## src/rtl/branch_redirect_unit_pkg.sv

```systemverilog
// -----------------------------------------------------------------------------
// branch_redirect_unit_pkg
//
// Purpose : Shared types and helpers for the commit-side branch redirect logic.
//           - redirect_state_t : FSM state encoding (IDLE, PENDING, REDIRECT)
//           - to_writeback_t   : branch-unit writeback bundle, used when the
//                                wb_* fields are carried as one struct
//           - rob_age()        : distance of a ROB index from the ROB head
// Ports   : none (package)
// -----------------------------------------------------------------------------
package branch_redirect_unit_pkg;

   // Default geometry of the core.
   localparam int ROB_IDX_W_DEF = 4;
   localparam int XLEN_DEF      = 32;

   // Widest ROB index that rob_age() handles.
   localparam int ROB_AGE_MAX_W = 16;

   typedef enum logic [1:0] {
      IDLE     = 2'd0,
      PENDING  = 2'd1,
      REDIRECT = 2'd2
   } redirect_state_t;

   typedef struct packed {
      logic                     valid;
      logic                     br_en;
      logic [ROB_IDX_W_DEF-1:0] rob_idx;
      logic [XLEN_DEF-1:0]      pc_new;
   } to_writeback_t;

   // Age of a ROB entry relative to the current head. The subtraction wraps
   // modulo 2^idx_w on purpose: the entry at the head has age 0 and the
   // smaller the age, the older the instruction. Indices are passed
   // zero-extended to ROB_AGE_MAX_W bits so one function serves any ROB size.
   function automatic logic [ROB_AGE_MAX_W-1:0] rob_age(
      input logic [ROB_AGE_MAX_W-1:0] idx,
      input logic [ROB_AGE_MAX_W-1:0] head,
      input int unsigned              idx_w
   );
      logic [ROB_AGE_MAX_W-1:0] mask;
      mask = (ROB_AGE_MAX_W'(1) << idx_w) - ROB_AGE_MAX_W'(1);
      return (idx - head) & mask;
   endfunction

endpackage : branch_redirect_unit_pkg

```

## src/rtl/branch_redirect_unit.sv

```systemverilog
// -----------------------------------------------------------------------------
// branch_redirect_unit
//
// Purpose : Tracks the oldest outstanding mispredicted control-flow instruction
//           reported by the branch unit (the front end always predicts
//           not-taken, so any taken branch / jump is a mispredict). When that
//           instruction retires, a one-cycle flush is issued together with a
//           fetch redirect that is held until fetch accepts it.
//
// Ports   :
//   clk              in   clock, all state on the rising edge
//   rst              in   asynchronous active-low reset
//   wb_valid         in   branch-unit result valid
//   wb_br_en         in   result needs a redirect (taken / jump)
//   wb_rob_idx       in   ROB entry of the result
//   wb_pc_new        in   corrected target PC
//   rob_head         in   index of the oldest ROB entry
//   commit_valid     in   an entry retires this cycle
//   commit_rob_idx   in   index of the retiring entry
//   redirect_ready   in   fetch accepts the redirect
//   flush            out  one-cycle squash pulse
//   redirect_valid   out  redirect request, held until accepted
//   redirect_pc      out  redirect target
//   busy             out  high while redirecting (dispatch stalls)
//   mispredict_count out  number of flushes issued (wraps)
// -----------------------------------------------------------------------------
module branch_redirect_unit
   import branch_redirect_unit_pkg::*;
#(
   parameter int ROB_IDX_W = ROB_IDX_W_DEF,
   parameter int XLEN      = XLEN_DEF
) (
   input  logic                 clk,
   input  logic                 rst,
   input  logic                 wb_valid,
   input  logic                 wb_br_en,
   input  logic [ROB_IDX_W-1:0] wb_rob_idx,
   input  logic [XLEN-1:0]      wb_pc_new,
   input  logic [ROB_IDX_W-1:0] rob_head,
   input  logic                 commit_valid,
   input  logic [ROB_IDX_W-1:0] commit_rob_idx,
   input  logic                 redirect_ready,
   output logic                 flush,
   output logic                 redirect_valid,
   output logic [XLEN-1:0]      redirect_pc,
   output logic                 busy,
   output logic [31:0]          mispredict_count
);

   // ---------------------------------------------------------------------------
   // State
   // ---------------------------------------------------------------------------
   redirect_state_t        state_q,          state_d;
   logic [ROB_IDX_W-1:0]   pend_idx_q,       pend_idx_d;
   logic [XLEN-1:0]        pend_pc_q,        pend_pc_d;
   logic                   flush_q,          flush_d;
   logic                   redirect_valid_q, redirect_valid_d;
   logic [XLEN-1:0]        redirect_pc_q,    redirect_pc_d;
   logic                   busy_q,           busy_d;
   logic [31:0]            count_q,          count_d;

   // ---------------------------------------------------------------------------
   // Decode of this cycle's writeback and commit
   // ---------------------------------------------------------------------------
   logic                     wb_mispredict;
   logic                     commit_hit;
   logic [ROB_AGE_MAX_W-1:0] wb_age;
   logic [ROB_AGE_MAX_W-1:0] pend_age;
   logic                     wb_older;

   assign wb_mispredict = wb_valid && wb_br_en;
   assign commit_hit    = commit_valid && (commit_rob_idx == pend_idx_q);

   assign wb_age   = rob_age(ROB_AGE_MAX_W'(wb_rob_idx), ROB_AGE_MAX_W'(rob_head),
                             ROB_IDX_W);
   assign pend_age = rob_age(ROB_AGE_MAX_W'(pend_idx_q), ROB_AGE_MAX_W'(rob_head),
                             ROB_IDX_W);
   // Strictly older only: a tie keeps the entry already held.
   assign wb_older = (wb_age < pend_age);

   // ---------------------------------------------------------------------------
   // Next-state and registered-output logic
   // ---------------------------------------------------------------------------
   always_comb begin
      state_d          = state_q;
      pend_idx_d       = pend_idx_q;
      pend_pc_d        = pend_pc_q;
      flush_d          = 1'b0;
      redirect_valid_d = redirect_valid_q;
      redirect_pc_d    = redirect_pc_q;
      busy_d           = busy_q;
      count_d          = count_q;

      unique case (state_q)
         IDLE: begin
            // Fall-through results (wb_br_en = 0) need no action.
            if (wb_mispredict) begin
               pend_idx_d = wb_rob_idx;
               pend_pc_d  = wb_pc_new;
               state_d    = PENDING;
            end
         end

         PENDING: begin
            if (commit_hit) begin
               // The held mispredict retires. Any writeback arriving in the
               // same cycle is younger and about to be squashed, so it is
               // dropped rather than compared.
               state_d          = REDIRECT;
               flush_d          = 1'b1;
               redirect_valid_d = 1'b1;
               redirect_pc_d    = pend_pc_q;
               busy_d           = 1'b1;
               count_d          = count_q + 32'd1;
            end else if (wb_mispredict && wb_older) begin
               pend_idx_d = wb_rob_idx;
               pend_pc_d  = wb_pc_new;
            end
         end

         REDIRECT: begin
            // flush_d stays at its default of 0, so the pulse lasts exactly
            // one cycle however long fetch stalls. Writebacks are ignored:
            // everything in flight is being squashed.
            if (redirect_ready) begin
               state_d          = IDLE;
               redirect_valid_d = 1'b0;
               busy_d           = 1'b0;
            end
         end

         default: begin
            state_d          = IDLE;
            redirect_valid_d = 1'b0;
            busy_d           = 1'b0;
         end
      endcase
   end

   // ---------------------------------------------------------------------------
   // Registers
   // ---------------------------------------------------------------------------
   always_ff @(posedge clk or negedge rst) begin
      if (!rst) begin
         state_q          <= IDLE;
         pend_idx_q       <= '0;
         pend_pc_q        <= '0;
         flush_q          <= 1'b0;
         redirect_valid_q <= 1'b0;
         redirect_pc_q    <= '0;
         busy_q           <= 1'b0;
         count_q          <= '0;
      end else begin
         state_q          <= state_d;
         pend_idx_q       <= pend_idx_d;
         pend_pc_q        <= pend_pc_d;
         flush_q          <= flush_d;
         redirect_valid_q <= redirect_valid_d;
         redirect_pc_q    <= redirect_pc_d;
         busy_q           <= busy_d;
         count_q          <= count_d;
      end
   end

   assign flush            = flush_q;
   assign redirect_valid   = redirect_valid_q;
   assign redirect_pc      = redirect_pc_q;
   assign busy             = busy_q;
   assign mispredict_count = count_q;

endmodule : branch_redirect_unit

```

## config.mk

```make
export PLATFORM = ihp-sg13g2
export DESIGN_NAME = branch_redirect_unit
export DESIGN_NICKNAME = d
export VERILOG_FILES = /design/src/rtl/branch_redirect_unit_pkg.sv /design/src/rtl/branch_redirect_unit.sv
export SDC_FILE = /design/constraint.sdc
export NUM_CORES = 1
export LEC_CHECK = 0
export ABC_AREA = 1
export CAP_MARGIN = 20
export CELL_PAD_IN_SITES_DETAIL_PLACEMENT = 1
export CELL_PAD_IN_SITES_GLOBAL_PLACEMENT = 1
export CORE_MARGIN = 20
export CORE_UTILIZATION = 53
export CTS_CLUSTER_DIAMETER = 40
export DETAILED_ROUTE_END_ITERATION = 16
export DONT_BUFFER_PORTS = 1
export GPL_TIMING_DRIVEN = 0
export PLACE_DENSITY = 0.89
export SLEW_MARGIN = 10
export SYNTH_ARGS = -nofsm -noshare
export SYNTH_HDL_FRONTEND = slang
export SYNTH_SLANG_ARGS = --single-unit
```

## constraint.sdc

```tcl
create_clock -name clk -period 3.2 [get_ports clk]
set_input_delay 0.32 -clock clk [delete_from_list [all_inputs] [get_ports clk]]
set_output_delay 0.32 -clock clk [all_outputs]
set_load 0.01 [all_outputs]
```

### Word level (Yosys, flattened, before mapping)

Index checks and enable logic that the tools add are counted.

| storage, ports and cells | value |
|---|---|
| register bits | 104 |
| input bits | 50 |
| output and inout bits | 67 |
| logic and storage cells | 46 |

| operators by class | value |
|---|---|
| $add $sub $neg | 3 |
| order comparisons | 1 |
| eq/ne operators | 8 |
| multiplexer cells | 17 |
| bitwise logic cells | 1 |
| reductions and logical operators | 9 |

Operator list:

| kind | count |
|---|---|
| $mux W32 | 3 |
| $pmux W32 S2 | 1 |
| $add A32 B1 Y32 const B | 1 |
| $mux W4 | 3 |
| $ne A2 B2 Y1 const B | 5 |
| $pmux W4 S2 | 1 |
| $sub A4 B4 Y4 | 2 |
| $mux W2 | 3 |
| $pmux W2 S3 | 1 |
| $reduce_and A3 Y1 | 2 |
| $eq A4 B4 Y1 | 1 |
| $lt A4 B4 Y1 | 1 |
| $mux W1 | 4 |
| $reduce_and A4 Y1 | 1 |
| $logic_and A1 B1 Y1 | 3 |
| $pmux W1 S3 | 1 |
| $eq A2 B1 Y1 const B | 1 |
| $eq A2 B2 Y1 const B | 1 |
| $logic_not A2 Y1 | 1 |
| $reduce_and A2 Y1 | 1 |
| $reduce_bool A2 Y1 | 1 |
| $not A1 Y1 | 1 |

### Depth between registers and ports, before layout

Gate-level depths: netlist (run 1).

| logic depth | value |
|---|---|
| depth in word-level cells | 6 |
| mapped depth | 14 |
| mapped depth without buffers | 13 |

### Worst setup path before layout (run 1)

OpenSTA, ideal clock, no wires.

| path | value |
|---|---|
| path kind | input to register |
| from | in rob_head[0] |
| to | reg pend_pc_q[13] |
| setup time | 0.122 ns |
| arrival time | 1.563 ns |
| data required time | 3.078 ns |
| slack | 1.515 ns |
| stages on the path | 13 |
| path buffers | 2 |
| path through | inv_1 nor2_1 nor2_1 a21oi_1 nor2_1 nor2_1 xnor2_1 a21oi_1 a21oi_1 nand2b_1 buf_1 buf_1 mux2_1 |

| between the ends | value |
|---|---|
| cells in the longest elaborated chain, start to end | 5 |
| elaborated cells on any way between the ends | 6 |
| those cells by class | add/sub: 2; order compare: 1; eq/ne: 1; reduce/logical: 2 |

RTL lines:

| what | RTL line | RTL |
|---|---|---|
| from (decl) | branch_redirect_unit.sv:39 | `input logic [ROB_IDX_W-1:0] rob_head,` |
| $sub A4 B4 Y4 | branch_redirect_unit_pkg.sv:44 | `return (idx - head) & mask;` |
| $lt A4 B4 Y1 (*) | branch_redirect_unit.sv:79 | `assign wb_older = (wb_age < pend_age);` |
| $logic_and A1 B1 Y1 (*) | branch_redirect_unit.sv:115 | `end else if (wb_mispredict && wb_older) begin` |
| $ne A2 B2 Y1 (no line) (*) | -- |  |
| $reduce_and A4 Y1 (no line) (*) | -- |  |
| to (signal assigned) | branch_redirect_unit.sv:156 | `pend_pc_q <= pend_pc_d;` |
| to (decl) | branch_redirect_unit.sv:55 | `logic [XLEN-1:0] pend_pc_q, pend_pc_d;` |

Mark *: on every way between the ends. The rest lies on a longest branch, timed or not.
A chain may end at the register's enable or synchronous reset.

### Worst setup path after layout (run 1)

| path | value |
|---|---|
| from | reg pend_idx_q[1] |
| to | reg pend_pc_q[10] |

| between the ends | value |
|---|---|
| cells in the longest elaborated chain, start to end | 5 |
| elaborated cells on any way between the ends | 8 |
| those cells by class | add/sub: 1; order compare: 1; eq/ne: 3; reduce/logical: 3 |

RTL lines:

| what | RTL line | RTL |
|---|---|---|
| from (decl) | branch_redirect_unit.sv:54 | `logic [ROB_IDX_W-1:0] pend_idx_q, pend_idx_d;` |
| from (signal assigned) | branch_redirect_unit.sv:155 | `pend_idx_q <= pend_idx_d;` |
| $sub A4 B4 Y4 | branch_redirect_unit_pkg.sv:44 |  |
| $lt A4 B4 Y1 | branch_redirect_unit.sv:79 |  |
| $logic_and A1 B1 Y1 | branch_redirect_unit.sv:115 |  |
| $ne A2 B2 Y1 (no line) | -- |  |
| $reduce_and A4 Y1 (no line) (*) | -- |  |

Marks and branches as above.

==> results of run 1 <==
==> cells by family (layout without fill, tap and decap cells) <==
kind of cell,after synthesis,in the layout,share of synthesized area [%]
simple gates,134,134,13.8
compound gates,58,58,6.49
xor+xnor,31,31,5.51
buf+inv,65,102,4.65
mux,32,32,7.12
flops,104,104,62.4
==> sequential cells by signal, indices dropped and copies added, names as in the netlist <==
register / cells
mispredict_count: 32
flush: 1
redirect_pc: 32
pend_idx_q: 4
state_q: 2
pend_pc_q: 32
busy: 1
==> stage by stage <==
| step | utilization (%) | std cells | area (um^2) | worst slack (ns) | hold WS (ns) |
|---|---|---|---|---|---|
| 6_report | 58.0 | 461 | 8680 | 0.960 | 0.0900 |
| 5_1_grt | 58.0 | 461 | 8680 | 0.767 | 0.0788 |
| 4_1_cts | 58.0 | 461 | 8680 | 0.916 | 0.0879 |
| 3_5_place_dp | 55.1 | 436 | 8250 | 0.800 | 0.290 |
| 3_3_place_gp | 54.5 | 424 | 8160 | 1.17 | 0.281 |
| 2_1_floorplan | - | 424 | 8160 | 1.51 | 0.271 |
==> worst register-to-register path, delay by kind of cell (launching register included) <==
kind | cells | stage delay [ns]
XOR/XNOR | 2 | 0.29
AND/OR/NAND/NOR | 3 | 0.21
flip-flops | 1 | 0.25
multiplexers | 1 | 0.23
buffers and inverters | 4 | 0.81
AO/OA/AOI/OAI | 4 | 0.33
==> cells in the mapped netlist <==
library cell and count:
dfrbpq_1 104, and3_1 2, nand4_1 9, buf_1 12, nand3b_1 1, nand2_1 39, a21oi_1 35, nor2_2 1
nand2b_1 3, nor2_1 53, xnor2_1 23, xor2_1 8, nor3_2 6, nor2b_1 4, o21ai_1 22, mux2_1 32
nand3_1 11, inv_1 52, nor3_1 3, buf_2 1, nor4_1 2, a21o_1 1
==> power groups by stage <==
| stage | sequential [mW] | clock, mW | combinational (mW) |
|---|---|---|---|
| CTS | 2.59 | 0.721 | 0.720 |
| global route | 2.62 | 0.764 | 0.811 |
| detailed placement | 2.61 | 0 | 0.717 |
| global placement | 2.59 | 0 | 0.635 |
| finish | 2.58 | 0.703 | 0.711 |
| floorplan | 2.53 | 0 | 0.535 |
==> per-layer routing <==
| metal | routed length, um | track usage [%] | vias to the layer above |
|---|---|---|---|
| Metal5 | 1 | 0 | - |
| Metal4 | 138 | 0.120 | 2 |
| Metal3 | 6880 | 12.7 | 10 |
| Metal2 | 8530 | 20.4 | 1367 |
| Metal1 | - | - | 1535 |
==> layout make-up <==
class,instances,area (um^2),area share (%)
Clock inverter,8,43.5,0.502
Sequential cell,104,5090,58.7
Inverter,52,283,3.26
Buffer,13,96.2,1.11
Multi-Input combinational cell,255,2690,30.9
Clock buffer,17,392,4.51
Timing Repair Buffer,12,87.1,1.00
==> worst paths after layout <==
path / start / end / slack (ns) / cells after the start
min: rst / redirect_pc[5] / 0.09 / 0
max: pend_idx_q[1] / pend_pc_q[10] / 0.96 / 14
max reg2reg: pend_idx_q[1] / pend_pc_q[10] / 0.96 / 14
min in group clk: wb_pc_new[29] / pend_pc_q[29] / 0.10 / 2
min reg2reg: pend_pc_q[28] / pend_pc_q[28] / 0.30 / 2
max in group asynchronous: rst / pend_pc_q[0] / 3.06 / 0
==> flow_summary.json, run 1 <==
{
  "outcome": "complete, but fails checks",
  "violations": "fanout limit",
  "critPathBufInv": 4,
  "synth-seq-area-share_pct": 62.4,
  "crit_family": "buffers and inverters",
  "cts_buffers": 17,
  "slew_headroom_pct": 84.3,
  "grt_max_degree": 105,
  "wirelength_mm": 15.6,
  "drive_gt1_share_pct": 5.42,
  "syn-instance-count": 424,
  "io_pins": 117,
  "die_h_um": 164,
  "finalSetupTns_ns": 0,
  "clock-sinks": 104,
  "vias": 2914,
  "ctsResizeCount": 0,
  "p_sw_share_pct": 22.7,
  "grt_pass1_wl_mm": 23.9,
  "first_pass_iters": 4,
  "path_clk_slew_ns": 0.04,
  "cts_tree": "built",
  "die_width_um": 164,
  "fmax_mhz": 446,
  "cp_slowest_cell": "dfrbpq_1",
  "worst_ep_arrival_time_ns": 2.45,
  "area_growth_pct": 6.40,
  "insertedDiodeCount": 0,
  "path_class": "reg2reg",
  "crit_path_end_kind": "flip-flop",
  "yosys-top-cells-area": "dfrbpq_1 62%, mux2_1 7.1%, nor2_1 4.7%",
  "hold_viol": 0,
  "wl_per_cell_um": 33.7,
  "fillers": 914,
  "worstPathMaxFanout": 8,
  "internal_power_mw": 3.09,
  "final_max_slew_viol_count": 0,
  "synth_seq_cells": 104,
  "syn_area_per_cell_um2": 19.2,
  "synth_area_um2": 8160,
  "cts_buffer_depth": 2,
  "synth_cell_types": 22,
  "syn-num-nets": 474,
  "synth_area_leader_cell": "dfrbpq_1",
  "worstMarginPinSlew_ns": 0.393,
  "grt_pass1_vias": 3266,
  "tapCellCount": 0,
  "cp.required_ns": 3.41,
  "setup_viol": 0,
  "power_density_nw_per_um2": 460,
  "layout_commonest_cell": "dfrbpq_1",
  "clkLatencyLatePin_ns": 0.33,
  "gr-total-overflow": 0,
  "leakage_nw": 396,
  "viasPerCell": 6.32,
  "start_kind": "flip-flop",
  "fin_nets": 505,
  "post-route-period-util_pct": 70.0,
  "drt_first_iter_violations": 132,
  "drv_fanout": 1,
  "rsz0062_at_grt": "false",
  "max_cap_viol_count": 0,
  "synth_top_cell_area_share_pct": 62.4,
  "num_rows": 32,
  "drc": 0,
  "fin_crit_ns": 2.24,
  "seqPwrFrac_pct": 64.6,
  "antenna_found_initial": 0,
  "ctsHtreeMaxLevel": 4,
  "layout_common_cells": "104 x dfrbpq_1, 60 x inv_1, 53 x nor2_1",
  "die_area_um2": 26900,
  "detail-route-antenna-nets": 0,
  "clkPwrFrac_pct": 17.6,
  "crit_path_cell_trace": "xor2_1 > nor2_1 > a21oi_1 > xnor2_1 > nand2_1 > a21oi_1 > o21ai_1 > a21oi_1 > nand2b_1 > buf_1 > buf_1 > buf_2 > buf_1 > mux2_1",
  "critPathMaxStageDelay_ns": 0.25,
  "cts_setup_buffers": 0,
  "gp_congestion": 0.527,
  "irDropWorstVdd_uv": 5790,
  "power.total_mw": 3.99,
  "p_switching_uw": 906,
  "skew_ns": 0.00405,
  "hpwl_mm": 12.2,
  "initial_core_util_pct": 54.5,
  "core_um2": 15000,
  "hp-class": "in2async",
  "cts_root_buf": "buf_4",
  "grt_usage_pct": 8.07,
  "pwr-share-comb_pct": 17.8,
  "ctsHoldBuffers": 0,
  "yosysWarnings": 1,
  "io_buffers": 0
}
(Power assumes the default switching activity.)
==> inputs of run 2 (changes only) <==
Settings changed: CORE_UTILIZATION 53 to 44, PLACE_DENSITY 0.89 to 0.79.
Clock period 3.2 ns to 1.97 ns, I/O delays scaled along.
==> flow_summary.json, run 2 (synthesis results as in run 1) <==
{
  "skew_ns": 0.00424,
  "cts_tree": "built",
  "hpwl_mm": 12.3,
  "worst_ep_arrival_time_ns": 2.07,
  "timing.critical_path.to": "mispredict_count[30]",
  "start_kind": "flip-flop",
  "leakage_nw": 546,
  "drc": 0,
  "hp-class": "in2async",
  "layout_common_cells": "100 x dfrbpq_1, 59 x inv_1, 52 x nor2_1",
  "crit_path_cell_trace": "nand3_1 > nor2_2 > nand4_1 > nor3_2 > nand4_1 > buf_2 > nor3_2 > nand4_1 > buf_4 > nor2_1 > nand3_1 > nand2_1 > nand2_1",
  "worstRegToRegCells": 13,
  "die_width_um": 176,
  "critPathMaxStageDelay_ns": 0.23,
  "antenna_found_initial": 0,
  "num_rows": 35,
  "clkLatencyLatePin_ns": 0.33,
  "rsz0062_at_grt": "true",
  "grt_usage_pct": 7.59,
  "max_cap_viol_count": 0,
  "cpMostUsedCell": "nand4_1",
  "first_pass_iters": 4,
  "final_core_util_pct": 52.8,
  "area_growth_pct": 16.2,
  "worstMarginPinSlew_ns": 0.271,
  "ctsHtreeMaxLevel": 4,
  "layoutNonFillerInstCount": 511,
  "gr-total-overflow": 0,
  "insertedDiodeCount": 0,
  "io_buffers": 0,
  "setup_viol": 0,
  "grt_pass1_vias": 3455,
  "r2r_slack_ns": 0.12,
  "worstPathMaxFanout": 4,
  "place_inst": 436,
  "crit_path_end_kind": "flip-flop",
  "die_h_um": 176,
  "initial_core_util_pct": 45.4,
  "power_density_nw_per_um2": 702,
  "violations": "hold timing, fanout limit",
  "drv_fanout": 1,
  "tapCellCount": 0,
  "r2r_start": "mispredict_count[1]",
  "final_area_um2": 9480,
  "drive_gt1_share_pct": 8.61,
  "cts_buffer_depth": 2,
  "grt_max_degree": 99,
  "drt_first_iter_violations": 135,
  "path_class": "reg2reg",
  "post-route-period-util_pct": 94.1,
  "path_clk_slew_ns": 0.04,
  "fmax_mhz": 539,
  "die_area_um2": 31000,
  "drt-metal2-wl_mm": 10.0,
  "hold_viol": 67,
  "layout_commonest_cell": "dfrbpq_1",
  "slew_headroom_pct": 89.2,
  "io_pins": 117,
  "gp_congestion": 0.513,
  "clock-sinks": 104,
  "fillers": 1121,
  "wirelength_mm": 17.3,
  "grt_pass1_wl_mm": 26.3,
  "cp.required_ns": 2.19,
  "core_um2": 18000,
  "cp_slowest_cell": "dfrbpq_2",
  "viasPerCell": 6.26,
  "crit_start": "mispredict_count[1]",
  "r2r_end": "mispredict_count[30]",
  "whs_ns": -0.0231,
  "fin_nets": 555,
  "top_layer": "Metal4",
  "fin_crit_ns": 1.85,
  "vias": 3199,
  "final_max_slew_viol_count": 0,
  "detail-route-antenna-nets": 0,
  "cts_buffers": 17,
  "irDropWorstVdd_uv": 7230,
  "outcome": "complete, but fails checks",
  "wl_per_cell_um": 33.9,
  "dr_wl_metal3_mm": 7.20,
  "cts_root_buf": "buf_4",
  "dpl_cell_area_um2": 8250,
  "dr_wl_metal4_um": 98
}
## run 2: changes by cell type in the layout (fill, tap and decap cells not counted), sizes merged
cell | before | now
buf | 42 | 54
dlygate4sd3 | 0 | 38
## run 2: routing by layer
| metal | GRT usage [%] | vias to the layer above |
|---|---|---|
| Metal1 | - | 1636 |
| Metal4 | 0 | 0 |
| Metal5 | 0 | - |
| Metal3 | 11.1 | 21 |
| Metal2 | 20.3 | 1542 |
## run 2: timing repair
action,CTS,global route
hold endpoints to repair,44,0
setup buffers,5,8
hold buffers,38,0
setup endpoints to repair,31,36
gates resized for setup,7,12
pin swaps,3,10
## run 2: worst min path at each step
stage	start	endpoint	cells past startpoint
after floorplan	pend_pc_q[15]	pend_pc_q[15]	2
after global placement	pend_pc_q[20]	pend_pc_q[20]	2
after detailed placement	pend_pc_q[17]	pend_pc_q[17]	2
after CTS	rst	redirect_pc[8]	0
after global routing	wb_valid	state_q[0]	2
final	rst	redirect_pc[5]	0
## run 2: worst max-delay path, delay by kind of cell, from the launching register on
family,cells,cell delay (ns)
flip-flops,1,0.23
buffers and inverters,2,0.23
AND/OR/NAND/NOR,11,1.27
## run 2: cell type report
type | instances | area (um^2) | area share (%)
buffer | 12 | 88.9 | 0.938
clock buffer | 17 | 392 | 4.13
clock inverter | 8 | 43.5 | 0.459
inverter | 52 | 285 | 3.00
multi-input combinational | 255 | 2710 | 28.6
sequential | 104 | 5100 | 53.8
timing repair buffer | 63 | 856 | 9.03
## run 2: power breakdown
part / internal, mW / switching, mW
clock network: 0.625 / 0.532
logic: 0.649 / 0.642
registers: 3.84 / 0.363
## run 2: metrics by stage
| stage | setup slack, ns | TNS (ns) | power (mW) |
|---|---|---|---|
| CTS | 0.0186 | 0 | 6.65 |
| global placement | -0.0630 | -0.136 | 5.26 |
| detailed placement | -0.298 | -6.15 | 5.40 |
| finish | 0.116 | 0 | 6.65 |
| floorplan | 0.310 | 0 | 4.97 |
| global route | -0.0435 | -0.125 | 6.96 |
==> inputs of run 3 (changes only) <==
Settings changed: BUFFER_PORTS_ARGS set to -buffer_cell sg13g2_buf_4, CORE_UTILIZATION 44 to 39, DONT_BUFFER_PORTS 1 to unset, PLACE_DENSITY 0.79 to 0.8.
==> flow_summary.json, run 3 (synthesis results as in run 1) <==
{
  "worst_ep_arrival_time_ns": 2.01,
  "die_area_um2": 34100,
  "post-route-period-util_pct": 93.5,
  "num_rows": 37,
  "cts_root_buf": "buf_8",
  "io_buffers": 116,
  "grt_pass1_wl_mm": 27.7,
  "critPathMaxStageDelay_ns": 0.21,
  "slew_headroom_pct": 89.8,
  "dr_wl_metal4_um": 133,
  "skew_ns": 0.0102,
  "final_core_util_pct": 54.7,
  "max_cap_viol_count": 0,
  "cp.required_ns": 2.14,
  "path_class": "reg2reg",
  "critPathBufInv": 8,
  "min_delay_path_depth": 3,
  "drv_fanout": 1,
  "layout_common_cells": "118 x buf_4, 102 x dfrbpq_1, 60 x inv_1",
  "fin_crit_ns": 1.84,
  "clkLatencyLatePin_ns": 0.30,
  "viasPerCell": 5.65,
  "outcome": "complete, but fails checks",
  "ctsHtreeMaxLevel": 4,
  "start_kind": "flip-flop",
  "leakage_nw": 605,
  "worstRegToRegCells": 16,
  "drive_gt1_share_pct": 25.1,
  "gr-total-overflow": 0,
  "path_depth": 16,
  "wl_per_cell_um": 29.8,
  "die_width_um": 185,
  "drt-metal2-wl_mm": 10.7,
  "hold_viol": 0,
  "insertedDiodeCount": 0,
  "path_clk_slew_ns": 0.03,
  "worstPathMaxFanout": 4,
  "crit_path_end_kind": "flip-flop",
  "core_um2": 20200,
  "drt_first_iter_violations": 178,
  "area_growth_pct": 35.5,
  "cts_tree": "built",
  "cts_buffers": 17,
  "hpwl_mm": 14.5,
  "whs_ns": 0.0776,
  "crit_path_cell_trace": "nand3_1 > nor2_2 > nand4_1 > buf_2 > buf_1 > buf_1 > buf_1 > buf_1 > buf_1 > buf_1 > buf_1 > nor2_1 > nand2_1 > nor2_1 > a21oi_1 > nor2_1",
  "setup_viol": 0,
  "layout_commonest_cell": "buf_4",
  "grt_max_degree": 17,
  "gp_congestion": 0.507,
  "detail-route-antenna-nets": 0,
  "irDropWorstVdd_uv": 7120,
  "fin_nets": 658,
  "final_max_slew_viol_count": 0,
  "wirelength_mm": 18.3,
  "hp-class": "in2reg",
  "grt_usage_pct": 7.37,
  "crit_family": "simple AND/OR/NAND/NOR gates",
  "cts_buffer_depth": 2,
  "io_pins": 117,
  "worstMarginPinSlew_ns": 0.256,
  "first_pass_iters": 4,
  "initial_core_util_pct": 40.4,
  "ctsHoldBuffers": 0,
  "fmax_mhz": 543,
  "setup_ws_ns": 0.128,
  "grt_pass1_vias": 3806,
  "clock-sinks": 104,
  "dpl_worst_slack_ns": -0.360,
  "vias": 3467,
  "antenna_found_initial": 0,
  "tapCellCount": 0,
  "cpMostUsedCell": "buf_1",
  "die_h_um": 185,
  "drc": 0,
  "violations": "fanout limit",
  "cp_slowest_cell": "dfrbpq_2",
  "dr_wl_metal3_mm": 7.42,
  "power_density_nw_per_um2": 699
}
-- run 3: cell types whose count changed in the layout (fill, tap and decap cells not counted), sizes merged --
| cell | change |
|---|---|
| buf | +141 |
| dlygate4sd3 | -38 |
-- run 3: metrics by stage --
stage / power, mW / setup TNS (ns) / cells / cell area (um^2)
global route: 8.09 / -0.189 / 614 / 11100
floorplan: 4.97 / 0 / 424 / 8160
CTS: 7.81 / 0 / 597 / 10900
detailed placement: 5.89 / -7.29 / 568 / 10000
finish: 7.73 / 0 / 614 / 11100
global placement: 5.71 / -0.0784 / 540 / 9840
-- run 3: worst paths after layout --
path                                           from                    to  slack, ns
worst max-delay path            mispredict_count[1]  mispredict_count[10]       0.13
worst min-delay path                  wb_pc_new[15]         pend_pc_q[15]       0.08
worst max register to register  mispredict_count[1]  mispredict_count[10]       0.13
worst min register to register      redirect_pc[24]       redirect_pc[24]       0.29
max in group asynchronous                       rst          pend_pc_q[8]       0.96
min in group asynchronous                       rst         pend_pc_q[12]       0.29
-- run 3: report_power, final --
group	switching (mW)	internal, mW	total (mW)
combinational	0.834	0.964	1.80
sequential	0.246	3.84	4.09
clock	0.622	1.23	1.85
-- run 3: what timing repair did --
| item | CTS | global route |
|---|---|---|
| endpoints found under the hold margin | 0 | 0 |
| pin swaps | 3 | 7 |
| gates resized for setup | 8 | 6 |
| setup buffers | 4 | 18 |
| endpoints found under the setup margin | 33 | 32 |
-- run 3: per-layer routing --
metal	share of wire (%)	global-route usage, %	vias to the layer above
Metal1	-	-	1836
Metal5	0	0	-
Metal4	0.73	0	0
Metal3	41	10.7	23
Metal2	59	19.9	1608
-- run 3: area by class of cell --
class                   instances  area (um^2)
multi-input cells             255         2710
clock buffers                  17          749
plain buffers                  12         88.9
inverters                      52          283
clock inverters                 8         43.5
flip-flops and latches        104         5100
fillers                      1268         9150
repair buffers                166         2090
-- run 3: tightest hold or removal path, cell delays in order --
cell     delay [ns]
buf_4          0.06
nor2_1         0.06
a21oi_1        0.03
